$ cat src/rtl/interval_chain_adder.sv
// interval_chain_adder
//   Pipelined chain of STAGES signed add/clamp stages. Each stage adds its
//   own addend (captured with the item at input transfer) to the running value
//   and clamps the sum into [LO, HI]. A per-stage clamp bitmap travels with the
//   item. Valid/ready flow control lets bubbles collapse; the output registers
//   hold while stalled.
//
// Ports
//   clock, reset         rising-edge clock, asynchronous active-high reset
//   in_valid/in_ready    input handshake
//   in_data [W]          signed start value
//   in_addend [STAGES*W] flattened addends, slice k (k*W +: W) feeds stage k
//   out_valid/out_ready  output handshake
//   out_data [W]         signed final result
//   out_clamped          OR of out_clamp_stage
//   out_clamp_stage      bit k set when stage k clamped this item
//
// Optional feature (macro INTERVAL_CHAIN_STATS_EN)
//   stat_items  [32]     saturating count of output handshakes
//   stat_clamps [32]     saturating count of handshakes with out_clamped = 1

module interval_chain_adder #(
   parameter int W      = 8,
   parameter int STAGES = 3,
   parameter int LO     = -100,
   parameter int HI     = 100
) (
   input  logic                  clock,
   input  logic                  reset,
   input  logic                  in_valid,
   output logic                  in_ready,
   input  logic [W-1:0]          in_data,
   input  logic [STAGES*W-1:0]   in_addend,
   output logic                  out_valid,
   input  logic                  out_ready,
   output logic [W-1:0]          out_data,
   output logic                  out_clamped,
   output logic [STAGES-1:0]     out_clamp_stage
`ifdef INTERVAL_CHAIN_STATS_EN
   ,
   output logic [31:0]           stat_items,
   output logic [31:0]           stat_clamps
`endif
);

   localparam logic signed [W:0] LO_X = (W+1)'(LO);
   localparam logic signed [W:0] HI_X = (W+1)'(HI);

   // Returns {clamp_hit, result}; the sum is formed at W+1 bits so it cannot wrap.
   function automatic logic [W:0] add_clamp(input logic [W-1:0] a, input logic [W-1:0] b);
      logic signed [W:0] s;
      s = $signed({a[W-1], a}) + $signed({b[W-1], b});
      if (s < LO_X)
         add_clamp = {1'b1, LO_X[W-1:0]};
      else if (s > HI_X)
         add_clamp = {1'b1, HI_X[W-1:0]};
      else
         add_clamp = {1'b0, s[W-1:0]};
   endfunction

   logic [STAGES-1:0]   vld;
   logic [W-1:0]        dat   [STAGES];
   logic [STAGES-1:0]   clp   [STAGES];
   logic [STAGES*W-1:0] addq  [STAGES];
   logic [STAGES-1:0]   adv;
   logic [W-1:0]        res   [STAGES];
   logic [STAGES-1:0]   hit;

   // Advance chain: a stage moves when empty or when its successor moves.
   always_comb begin
      adv = '0;
      adv[STAGES-1] = ~vld[STAGES-1] | out_ready;
      for (int unsigned j = 1; j < STAGES; j++)
         adv[STAGES-1-j] = ~vld[STAGES-1-j] | adv[STAGES-j];
   end

   // Stage 0 works on the live input; later stages use the addends captured with the item.
   always_comb begin
      hit = '0;
      {hit[0], res[0]} = add_clamp(in_data, in_addend[W-1:0]);
      for (int unsigned k = 1; k < STAGES; k++)
         {hit[k], res[k]} = add_clamp(dat[k-1], addq[k-1][k*W +: W]);
   end

   always_ff @(posedge clock or posedge reset) begin
      if (reset) begin
         vld <= '0;
         for (int unsigned k = 0; k < STAGES; k++) begin
            dat[k]  <= '0;
            clp[k]  <= '0;
            addq[k] <= '0;
         end
      end else begin
         if (adv[0]) begin
            vld[0] <= in_valid;
            if (in_valid) begin
               dat[0]  <= res[0];
               clp[0]  <= STAGES'(hit[0]);
               addq[0] <= in_addend;
            end
         end
         for (int unsigned k = 1; k < STAGES; k++) begin
            if (adv[k]) begin
               vld[k] <= vld[k-1];
               if (vld[k-1]) begin
                  dat[k]  <= res[k];
                  clp[k]  <= clp[k-1] | (STAGES'(hit[k]) << k);
                  addq[k] <= addq[k-1];
               end
            end
         end
      end
   end

   assign in_ready        = adv[0];
   assign out_valid       = vld[STAGES-1];
   assign out_data        = dat[STAGES-1];
   assign out_clamp_stage = clp[STAGES-1];
   assign out_clamped     = |clp[STAGES-1];

`ifdef INTERVAL_CHAIN_STATS_EN
   always_ff @(posedge clock or posedge reset) begin
      if (reset) begin
         stat_items  <= '0;
         stat_clamps <= '0;
      end else if (out_valid && out_ready) begin
         if (stat_items != '1)
            stat_items <= stat_items + 32'd1;
         if (out_clamped && stat_clamps != '1)
            stat_clamps <= stat_clamps + 32'd1;
      end
   end
`endif

endmodule
$ cat config.mk
export PLATFORM = ihp-sg13g2
export DESIGN_NAME = interval_chain_adder
export DESIGN_NICKNAME = d
export VERILOG_FILES = /design/src/rtl/interval_chain_adder.sv
export SDC_FILE = /design/constraint.sdc
export NUM_CORES = 1
export LEC_CHECK = 0
export BUFFER_PORTS_ARGS = -buffer_cell sg13g2_buf_2
export CAP_MARGIN = 5
export CORE_MARGIN = 17
export CORE_UTILIZATION = 35
export CTS_CLUSTER_DIAMETER = 120
export CTS_CLUSTER_SIZE = 4
export DETAILED_ROUTE_END_ITERATION = 8
export SLEW_MARGIN = 20
export SYNTH_ARGS = -nofsm -noshare
export SYNTH_HDL_FRONTEND = slang
export SYNTH_SLANG_ARGS = --single-unit
$ cat constraint.sdc
create_clock -name clock -period 1.5 [get_ports clock]
set_input_delay 0.225 -clock clock [delete_from_list [all_inputs] [get_ports clock]]
set_output_delay 0.225 -clock clock [all_outputs]
set_load 0.02 [all_outputs]
* Word-level counts from Yosys, hierarchy flattened *
Index checks and enable logic that the tools add are counted.

storage, ports and cells
  bits of input ports = 36
  output and inout port bits = 14
  register bits after elaboration = 82

operators by class
  multiplexer cells = 6
  $lt $le $gt $ge = 6
  reductions and logical operators = 4
  add/sub/neg operators = 3
  bitwise operators = 8

operators by type and width
  cell                count
  $mux 9              6
  $add 8x8->9         3
  $gt 9x8->1 const B  3
  $lt 9x8->1 const B  3
  $reduce_and 2->1    3
  $not 1->1           3
  $or 1x1->1          3
  $or 3x3->3          1
  $reduce_or 3->1     1
  $or 1x2->2          1

* Longest topological paths before layout *
Gate-level depths: netlist of run 1.

  depth in word-level cells = 5
  depth in mapped cells = 11
  depth with buffers taken out = 8

* Worst setup path before layout of run 1 *
Ideal clock, no wire load.

  kind = register -> register
  from = register dat[10] in the netlist's numbering
  to = register dat (netlist bit out_data[1])
  slack = -0.139 ns
  period minus slack after synthesis = 1.639 ns
  library setup time = 0.138 ns
  arrival = 1.500 ns
  data required time = 1.362 ns
  stages on the path, launching flop included = 10
  cells stage by stage = dfrbpq_1 > buf_8 > a21oi_1 > a221oi_1 > a21o_2 > a21oi_2 > xnor2_1 > nor4_2 > or4_2 > a221oi_1

on the way
  longest elaborated chain between the ends = 4

ends and longest elaborated chain
  what                              line  source
  start: declaration                62    logic [W-1:0] dat [STAGES];
  start signal: indexed assignment  106   dat[k] <= res[k];
  $add 8x8->9 *                     52    s = $signed({a[W-1], a}) + $signed({b[W-1], b});
  $gt 9x8->1                        55    else if (s > HI_X)
  $mux 9                            55
  $mux 9 *                          53    if (s < LO_X)

Mark *: on every way between the ends. The rest lies on a longest branch, timed or not.
A chain may end at the register's enable or synchronous reset.

* Final worst setup path of run 1 *
  from = register dat[8] in the netlist's numbering
  to = register dat (netlist bit out_data[2])

Same word-level chain as after synthesis.

==> results of run 1 <==
-- repair_timing --
action                                  CTS  global route
pin swaps                                23            31
setup buffers                            25             7
endpoints found under the setup margin   16            20
resized for setup                        12            20
-- final cells by class --
cell class,instances,area (um2),area share
flip-flops and latches,57,2810,0.288
multi-input cells,380,4190,0.430
repair buffers,213,1770,0.181
clock inverters,7,38.1,0.00391
clock buffers,25,807,0.0828
inverters,25,140,0.0143
-- worst paths after layout --
path,start,end,slack [ns]
min reg2reg,out_data[0],out_data[0],0.31
min,in_addend[11],addq[59],0.1
min in group asynchronous,reset,dat[8],0.31
max in group asynchronous,reset,addq[60],0.82
max reg2reg,dat[8],out_data[2],-0.23
max,dat[8],out_data[2],-0.23
-- flip-flops by register name (all words and copies together) (netlist names) --
register,flops
dat,16
addq,24
out_clamp_stage,3
vld,3
clp,3
out_data,8
-- cells by family after synthesis --
| logic type | after synthesis | synth area share |
|---|---|---|
| AND/OR/NAND/NOR | 202 | 0.247 |
| multiplexers | 23 | 0.0556 |
| buffers and inverters | 67 | 0.0825 |
| XOR/XNOR | 40 | 0.0770 |
| AO/OA/AOI/OAI | 115 | 0.168 |
| flip-flops | 57 | 0.370 |
-- layer usage --
layer	part of all wire	track usage	up-vias	wire length (um)
Metal1	-	-	2213	-
Metal2	0.56	0.179	1880	8910
Metal3	0.39	0.0930	119	6170
Metal4	0.044	0.000823	0	702
Metal5	0	0	-	0
-- cell usage after synthesis, types with 2 or more instances --
cell type | instances | area, um2
nand3_1 | 13 | 118
inv_1 | 23 | 125
dfrbpq_1 | 57 | 2790
or2_1 | 6 | 54.4
mux2_1 | 22 | 399
and2_1 | 15 | 136
buf_1 | 27 | 196
nor4_2 | 4 | 87.1
buf_4 | 5 | 72.6
a21oi_2 | 4 | 58.1
nor3_1 | 16 | 145
nand2b_1 | 6 | 54.4
a221oi_1 | 22 | 319
a22oi_1 | 11 | 119
nor2_1 | 38 | 276
nand3b_1 | 3 | 38.1
inv_2 | 2 | 14.5
xnor2_1 | 26 | 377
a21o_1 | 16 | 203
and3_1 | 4 | 50.8
nor4_1 | 11 | 120
xor2_1 | 14 | 203
buf_8 | 6 | 142
a21oi_1 | 24 | 218
nand4_1 | 9 | 98.0
or4_2 | 2 | 32.7
or3_1 | 11 | 140
nand2_1 | 52 | 377
buf_2 | 3 | 27.2
nor2_2 | 6 | 65.3
o21ai_1 | 37 | 336
-- metrics by stage --
step | power [mW] | setup TNS, ns | worst slack, ns | hold slack, ns | cells
final | 8.48 | -1.92 | -0.234 | 0.0969 | 707
after global routing | 8.96 | -3.67 | -0.337 | 0.0783 | 707
after CTS | 8.31 | -1.68 | -0.224 | 0.0825 | 703
after detailed placement | 5.79 | -2.45 | -0.166 | 0.296 | 647
after global placement | 5.68 | -1.18 | -0.0887 | 0.286 | 647
after floorplan | 4.90 | -0.369 | -0.0804 | 0.262 | 504
-- power by group --
group          switching, mW  total (mW)  internal [mW]
combinational           1.76        3.32           1.57
clock                  0.629        2.30           1.67
sequential             0.221        2.86           2.63
total                   2.61        8.48           5.87
-- cells in the final DEF, fill, tap and decap left out, types with 13 or more instances in the layout --
master and count:
buf_1 143, inv_1 30, a221oi_1 22, nor2_1 37
buf_16 16, xnor2_1 26, nand3_1 13, buf_2 72
nand2_1 51, and2_1 15, o21ai_1 37, dfrbpq_1 48
mux2_1 22, a21o_1 16, xor2_1 14, a21oi_1 22
-- critical path, delay by kind of cell, from the launching register on --
kind	cells	cell delay, ns
AO/OA/AOI/OAI	8	1.03
flip-flops	1	0.19
buffers and inverters	4	0.40
==> results.json, run 1 <==
{
  "start_util": 0.359,
  "antenna_cells": 0,
  "post-route-util": 0.464,
  "finalCriticalPeriod_ns": 1.73,
  "critPathKind": "reg2reg",
  "path_clk_slew_ns": 0.03,
  "whs_path_depth": 3,
  "core_um2": 21000,
  "crit_required_ns": 1.68,
  "drive_above_1_share": 0.195,
  "endpoint_kind": "flip-flop",
  "grt_pass1_vias": 4203,
  "crit_chain": "buf_2 > a21oi_1 > a221oi_1 > a21o_2 > a221oi_1 > buf_2 > buf_2 > a221oi_1 > o21ai_1 > buf_1 > o21ai_1 > a21o_1",
  "avgSynthCellArea_um2": 15.0,
  "dpl_cell_area_um2": 8550,
  "r2r_cells": 12,
  "leakagePower_nw": 769,
  "clockRootBuffer": "buf_8",
  "critPathMaxStageDelay_ns": 0.19,
  "synth.distinct_cells": 40,
  "drt-initial-drc-count": 231,
  "yosys_warnings": 1,
  "syn2layout_area_growth_pct": 29.3,
  "slew_headroom": 0.891,
  "wl_per_cell_um": 22.3,
  "layout_setup_ws_ns": -0.234,
  "die-area_um2": 32700,
  "cts_tree": "built",
  "cp_data_arrival_time_ns": 1.92,
  "clk_path_buf_depth": 2,
  "cts_buffers": 17,
  "rsz0062_at_grt": "true",
  "clock-sinks": 57,
  "ys_ff_latch": 57,
  "insertion_delay_ns": 0.30,
  "ant_nets": 0,
  "num_rows": 38,
  "hpwl_um": 12200,
  "skew_ns": 0.0163,
  "vias": 4212,
  "fmax_ghz": 0.577,
  "grt.total_usage": 0.0655,
  "grt_pass1_wl_um": 25400,
  "power_per_cell_area_nw_per_um2": 869,
  "die_h_um": 181,
  "finalWirelength_um": 15800,
  "gp_congestion": 0.507,
  "startpoint_type": "flip-flop",
  "syn-num-nets": 540,
  "violations": "fanout limit, setup timing",
  "cap_violations": 0,
  "tightest_slew_ns": 0.272,
  "drc": 0,
  "io_buffers": 49,
  "stdcell_area_um2": 9750,
  "crit_path_max_fanout": 4,
  "fp.dieW_um": 181,
  "fin_crit_sh": 1.16,
  "overflow": 0,
  "nets": 730,
  "final-setup-viol-count": 17,
  "syn-cell-area_um2": 7540,
  "finalMaxSlewViolations": 0,
  "drv_fanout": 1,
  "hold_buffers": 0,
  "ir_drop_mv": 21.5,
  "syn_inst": 504,
  "seq_area_frac_synth": 0.370,
  "routed_via_density": 5.96,
  "htree_levels": 4,
  "nWellTaps": 0,
  "antenna_found_initial": 0,
  "grt_max_degree": 17,
  "finalHoldViolations": 0,
  "cp_slowest_cell": "dfrbpq_2",
  "fillerInstances": 1259,
  "holdCritPathClass": "in2reg",
  "drt_first_pass_iters": 4,
  "io-pin-count": 50,
  "synthFlopType": "dfrbpq_1",
  "outcome": "complete, but fails checks"
}
No activity file was read; power rests on OpenSTA's default activity.
==> run 2: changes to the inputs <==
==> constraint.sdc (replaced) <==
create_clock -name clock -period 2 [get_ports clock]
set_input_delay 0.3 -clock clock [delete_from_list [all_inputs] [get_ports clock]]
set_output_delay 0.3 -clock clock [all_outputs]
set_load 0.02 [all_outputs]
==> run 2 against run 1 <==
  * The flow finishes with violations (fanout limit)
  * Cell area is 13% lower
  * First-iteration DRC count is 5.6% lower
  * Count of clock-buffer cells in the layout is 8 lower
  * Core utilization is 6.2 points lower
  * Non-clock buffer count is 143 lower
  * Die area stayed put
  * Clock power is 29% lower
  * Fmax is 4.6% lower
  * Global-route usage is 0.90 points lower
  * Worst setup slack better by 0.42 ns
  * Hold slack better by 0.076 ns
  * Critical endpoint is now out_data[1]
  * Highest routed layer is now Metal5
==> results.json, run 2 (same netlist as run 1, synthesis figures left out) <==
{
  "outcome": "complete, but fails checks",
  "violations": "fanout limit",
  "antenna_cells": 0,
  "drive_above_1_share": 0.164,
  "nets": 587,
  "tns_ns": 0,
  "vias": 3607,
  "hold_buffers": 0,
  "critPathKind": "reg2reg",
  "cp_slowest_cell": "or4_2",
  "routed_via_density": 6.49,
  "grt_pass1_vias": 3591,
  "core_um2": 21000,
  "clk_path_buf_depth": 2,
  "endpoint_kind": "flip-flop",
  "wl_metal4_um": 366,
  "hpwl_um": 10700,
  "die_h_um": 181,
  "fp.dieW_um": 181,
  "final-setup-viol-count": 0,
  "regMostFlops": "addq",
  "final_cell_mix": "dfrbpq_1 (57), nand2_1 (52), buf_2 (50)",
  "critPathMaxStageDelay_ns": 0.29,
  "grt.total_usage": 0.0566,
  "cts_tree": "built",
  "skew_ns": 0.00463,
  "startpoint_type": "flip-flop",
  "largest_register_ffs": 24,
  "wl_metal3_um": 5660,
  "finalWirelength_um": 13400,
  "path_clk_slew_ns": 0.03,
  "crit_path_max_fanout": 6,
  "drv_fanout": 1,
  "grt_max_degree": 17,
  "tightest_slew_ns": 0.344,
  "start_util": 0.359,
  "slew_headroom": 0.863,
  "io_buffers": 49,
  "cpMostUsedCell": "a221oi_1",
  "cts_buffers": 17,
  "wl_per_cell_um": 24.1,
  "crit_required_ns": 2.15,
  "crit_chain": "nand2_2 > a221oi_1 > a21o_2 > a21oi_2 > xnor2_1 > nor4_2 > or4_2 > a221oi_1",
  "num_rows": 38,
  "cts_setup_buffers": 0,
  "ant_nets": 0,
  "io-pin-count": 50,
  "fmax_ghz": 0.550,
  "grt_pass1_wl_um": 21700,
  "overflow": 0,
  "finalCriticalPeriod_ns": 1.82,
  "final_common_cell": "dfrbpq_1",
  "drt-initial-drc-count": 218,
  "clockRootBuffer": "buf_8",
  "clock-sinks": 57,
  "antenna_found_initial": 0,
  "finalHoldViolations": 0,
  "cap_violations": 0,
  "fin_crit_sh": 0.909,
  "leakagePower_nw": 842,
  "post_cts_resized": 0,
  "gp_congestion": 0.504,
  "insertion_delay_ns": 0.29,
  "htree_levels": 4,
  "power_per_cell_area_nw_per_um2": 663,
  "nWellTaps": 0,
  "ir_drop_mv": 25.9,
  "syn2layout_area_growth_pct": 12.0,
  "finalMaxSlewViolations": 0,
  "drc": 0,
  "drt_first_pass_iters": 5,
  "drt-metal2-wl_um": 7350,
  "rsz0062_at_grt": "false",
  "holdWs_ns": 0.173,
  "cp_data_arrival_time_ns": 1.97,
  "die-area_um2": 32700,
  "holdCritPathClass": "in2reg"
}
run 2: cell count changes in the layout (fill, tap and decap cells not counted), sizes merged:
cell  change
buf     -151
run 2: where the power goes:
part,switching (mW),internal (mW)
combinational,1.04,0.738
sequential,0.207,1.97
clock,0.439,1.20
run 2: path summary, 6_finish.rpt:
kind	end	startpoint	slack (ns)	depth (start not counted)
min in group asynchronous	dat[14]	reset	0.33	2
max	out_data[1]	addq[42]	0.18	8
min	addq[59]	in_addend[11]	0.17	3
min reg2reg	addq[47]	addq[71]	0.29	2
max reg2reg	out_data[1]	addq[42]	0.18	8
max in group asynchronous	out_data[3]	reset	1.15	4
run 2: cell type report:
type                            instances  area (um2)
Clock buffer                           17         749
Clock inverter                          7        38.1
Inverter                               25         140
Fill cell                            1297       12600
Timing Repair Buffer                   70         599
Sequential cell                        57        2790
Multi-Input combinational cell        380        4130
run 2: worst max-delay path, delay by kind of cell (launching register included):
| family | cells | cell delay, ns |
|---|---|---|
| flip-flops | 1 | 0.25 |
| XOR/XNOR | 1 | 0.27 |
| AO/OA/AOI/OAI | 4 | 0.64 |
| AND/OR/NAND/NOR | 3 | 0.53 |
run 2: metrics by stage:
| stage | cells | area, um2 | setup WS, ns | utilization | power (mW) |
|---|---|---|---|---|---|
| 2_1_floorplan | 504 | 7540 | 0.361 | - | 3.66 |
| 3_3_place_gp | 532 | 7660 | 0.246 | 0.364 | 3.92 |
| 3_5_place_dp | 532 | 7660 | 0.162 | 0.364 | 3.95 |
| 4_1_cts | 556 | 8450 | 0.198 | 0.402 | 5.63 |
| 5_1_grt | 556 | 8450 | 0.0552 | 0.402 | 5.91 |
| 6_report | 556 | 8450 | 0.182 | 0.402 | 5.60 |
run 2: metal layers:
layer   track usage  vias up  share of wire
Metal5            0        -         0.0031
Metal4            0        4          0.027
Metal3       0.0848       78           0.42
Metal2        0.149     1613           0.55
Metal1            -     1912              -
==> run 3: changes to the inputs <==
==> constraint.sdc (replaced) <==
create_clock -name clock -period 2 [get_ports clock]
set_input_delay 0.1 -clock clock [delete_from_list [all_inputs] [get_ports clock]]
set_output_delay 0.1 -clock clock [all_outputs]
set_load 0.02 [all_outputs]
==> run 3 against run 2 <==
  * The run still ends with fanout limit unresolved
  * Sequential share of layout area fell by 0.98 points
  * Hold slack got worse by 0.16 ns
  * Flip-flop and latch count is the same
  * Critical path depth unchanged
  * Sequential power is essentially flat
  * Power increased by 0.69%
  * Clock skew decreased by 0.00090 ns
  * Core utilization up 1.2 points
  * Wire length rose by 4.3%
  * Clock power about the same
  * Die area is the same
  * Critical path type unchanged
==> results.json, run 3 (same netlist as run 1, synthesis figures left out) <==
{
  "cts_buffers": 17,
  "drv_fanout": 1,
  "grt.total_usage": 0.0587,
  "grt_pass1_wl_um": 22700,
  "ir_drop_mv": 43.7,
  "io-pin-count": 50,
  "dp_slack_ns": 0.160,
  "routed_via_density": 6.40,
  "drt_first_pass_iters": 4,
  "clockRootBuffer": "buf_8",
  "final-setup-viol-count": 0,
  "tns_ns": 0,
  "endpoint_kind": "flip-flop",
  "syn2layout_area_growth_pct": 15.4,
  "hpwl_um": 10900,
  "drt-initial-drc-count": 206,
  "post-route-util": 0.414,
  "fp.dieW_um": 181,
  "io_buffers": 49,
  "holdCritPathClass": "in2reg",
  "p_int_mw": 3.93,
  "clock_power_share": 0.293,
  "p_sw_frac": 0.303,
  "finalMaxSlewViolations": 0,
  "antenna_found_initial": 0,
  "post-place-cells": 532,
  "skew_ns": 0.00372,
  "die-area_um2": 32700,
  "final_cell_mix": "dfrbpq_1 (57), nand2_1 (52), buf_2 (49)",
  "p_sw_mw": 1.71,
  "gp_congestion": 0.505,
  "fin_crit_sh": 0.939,
  "num_rows": 38,
  "clk_path_buf_depth": 2,
  "antenna_cells": 0,
  "final_cells": 572,
  "startpoint_type": "flip-flop",
  "start_util": 0.359,
  "slew_headroom": 0.861,
  "cp_data_arrival_time_ns": 2.03,
  "grt_pass1_vias": 3781,
  "regMostFlops": "addq",
  "finalCriticalPeriod_ns": 1.88,
  "critPathKind": "reg2reg",
  "stdcell_area_um2": 8710,
  "die_h_um": 181,
  "nWellTaps": 0,
  "ant_nets": 0,
  "grt_max_degree": 17,
  "tightest_slew_ns": 0.348,
  "cts_tree": "built",
  "rsz0062_at_grt": "false",
  "overflow": 0,
  "cap_violations": 0,
  "violations": "fanout limit",
  "nets": 603,
  "path_clk_slew_ns": 0.03,
  "vias": 3662,
  "seq_power_share": 0.387,
  "drive_above_1_share": 0.157,
  "core_um2": 21000,
  "finalWirelength_um": 14000,
  "r2r_cells": 8,
  "clock-sinks": 57,
  "whs_path_depth": 2,
  "leakagePower_nw": 826,
  "power_mw": 5.64,
  "crit_path_max_fanout": 6,
  "htree_levels": 4,
  "outcome": "complete, but fails checks",
  "final_common_cell": "dfrbpq_1",
  "drc": 0,
  "fmax_ghz": 0.532,
  "wl_per_cell_um": 24.5,
  "largest_register_ffs": 24,
  "holdWs_ns": 0.00875,
  "crit_required_ns": 2.15,
  "dpl_cell_area_um2": 7660,
  "comb_power_share": 0.321,
  "layout_setup_ws_ns": 0.122,
  "insertion_delay_ns": 0.29,
  "finalHoldViolations": 0,
  "power_per_cell_area_nw_per_um2": 647
}
[run 3: per-layer routing]
metal | part of all wire | wire length [um] | global-route usage | vias up
Metal1 | - | - | - | 1945
Metal2 | 0.54 | 7490 | 0.152 | 1633
Metal3 | 0.42 | 5940 | 0.0899 | 82
Metal4 | 0.037 | 511 | 0.00110 | 2
Metal5 | 0.0026 | 37 | 0 | -
[run 3: final timing paths]
| check | endpoint | slack, ns | startpoint |
|---|---|---|---|
| setup / recovery | out_data[1] | 0.12 | dat[10] |
| hold / removal | addq[58] | 0.009 | in_addend[10] |
| setup reg to reg | out_data[1] | 0.12 | dat[10] |
| hold reg to reg | addq[47] | 0.28 | addq[71] |
| max in group asynchronous | clp[6] | 1.32 | reset |
| min in group asynchronous | addq[59] | 0.15 | reset |
[run 3: power groups by stage]
| stage | clock, mW | combinational [mW] | sequential (mW) |
|---|---|---|---|
| after floorplan | 0 | 1.57 | 2.09 |
| after global placement | 0 | 1.73 | 2.18 |
| after detailed placement | 0 | 1.77 | 2.19 |
| after CTS | 1.67 | 1.81 | 2.18 |
| after global routing | 1.72 | 2.01 | 2.22 |
| final | 1.65 | 1.81 | 2.18 |
[run 3: worst max-delay path, cell delays in order, from the launching register on]
cell and delay, ns:
dfrbpq_1 0.26, nand2_2 0.11, a221oi_1 0.27, a21o_2 0.21, a21oi_2 0.08, xnor2_1 0.25, nor4_2 0.12, or4_2 0.29
a221oi_1 0.15
[run 3: area by class of cell]
type | count | area (um2)
clock buffers | 17 | 749
clock inverters | 7 | 38.1
fillers | 1300 | 12300
inverters | 25 | 140
multi-input cells | 380 | 4130
flip-flops and latches | 57 | 2790
repair buffers | 86 | 858
[run 3: repair_timing]
action,in CTS,in global routing
resized for setup,0,0
setup buffers,0,0
hold buffers,16,0
endpoints found under the hold margin,16,0
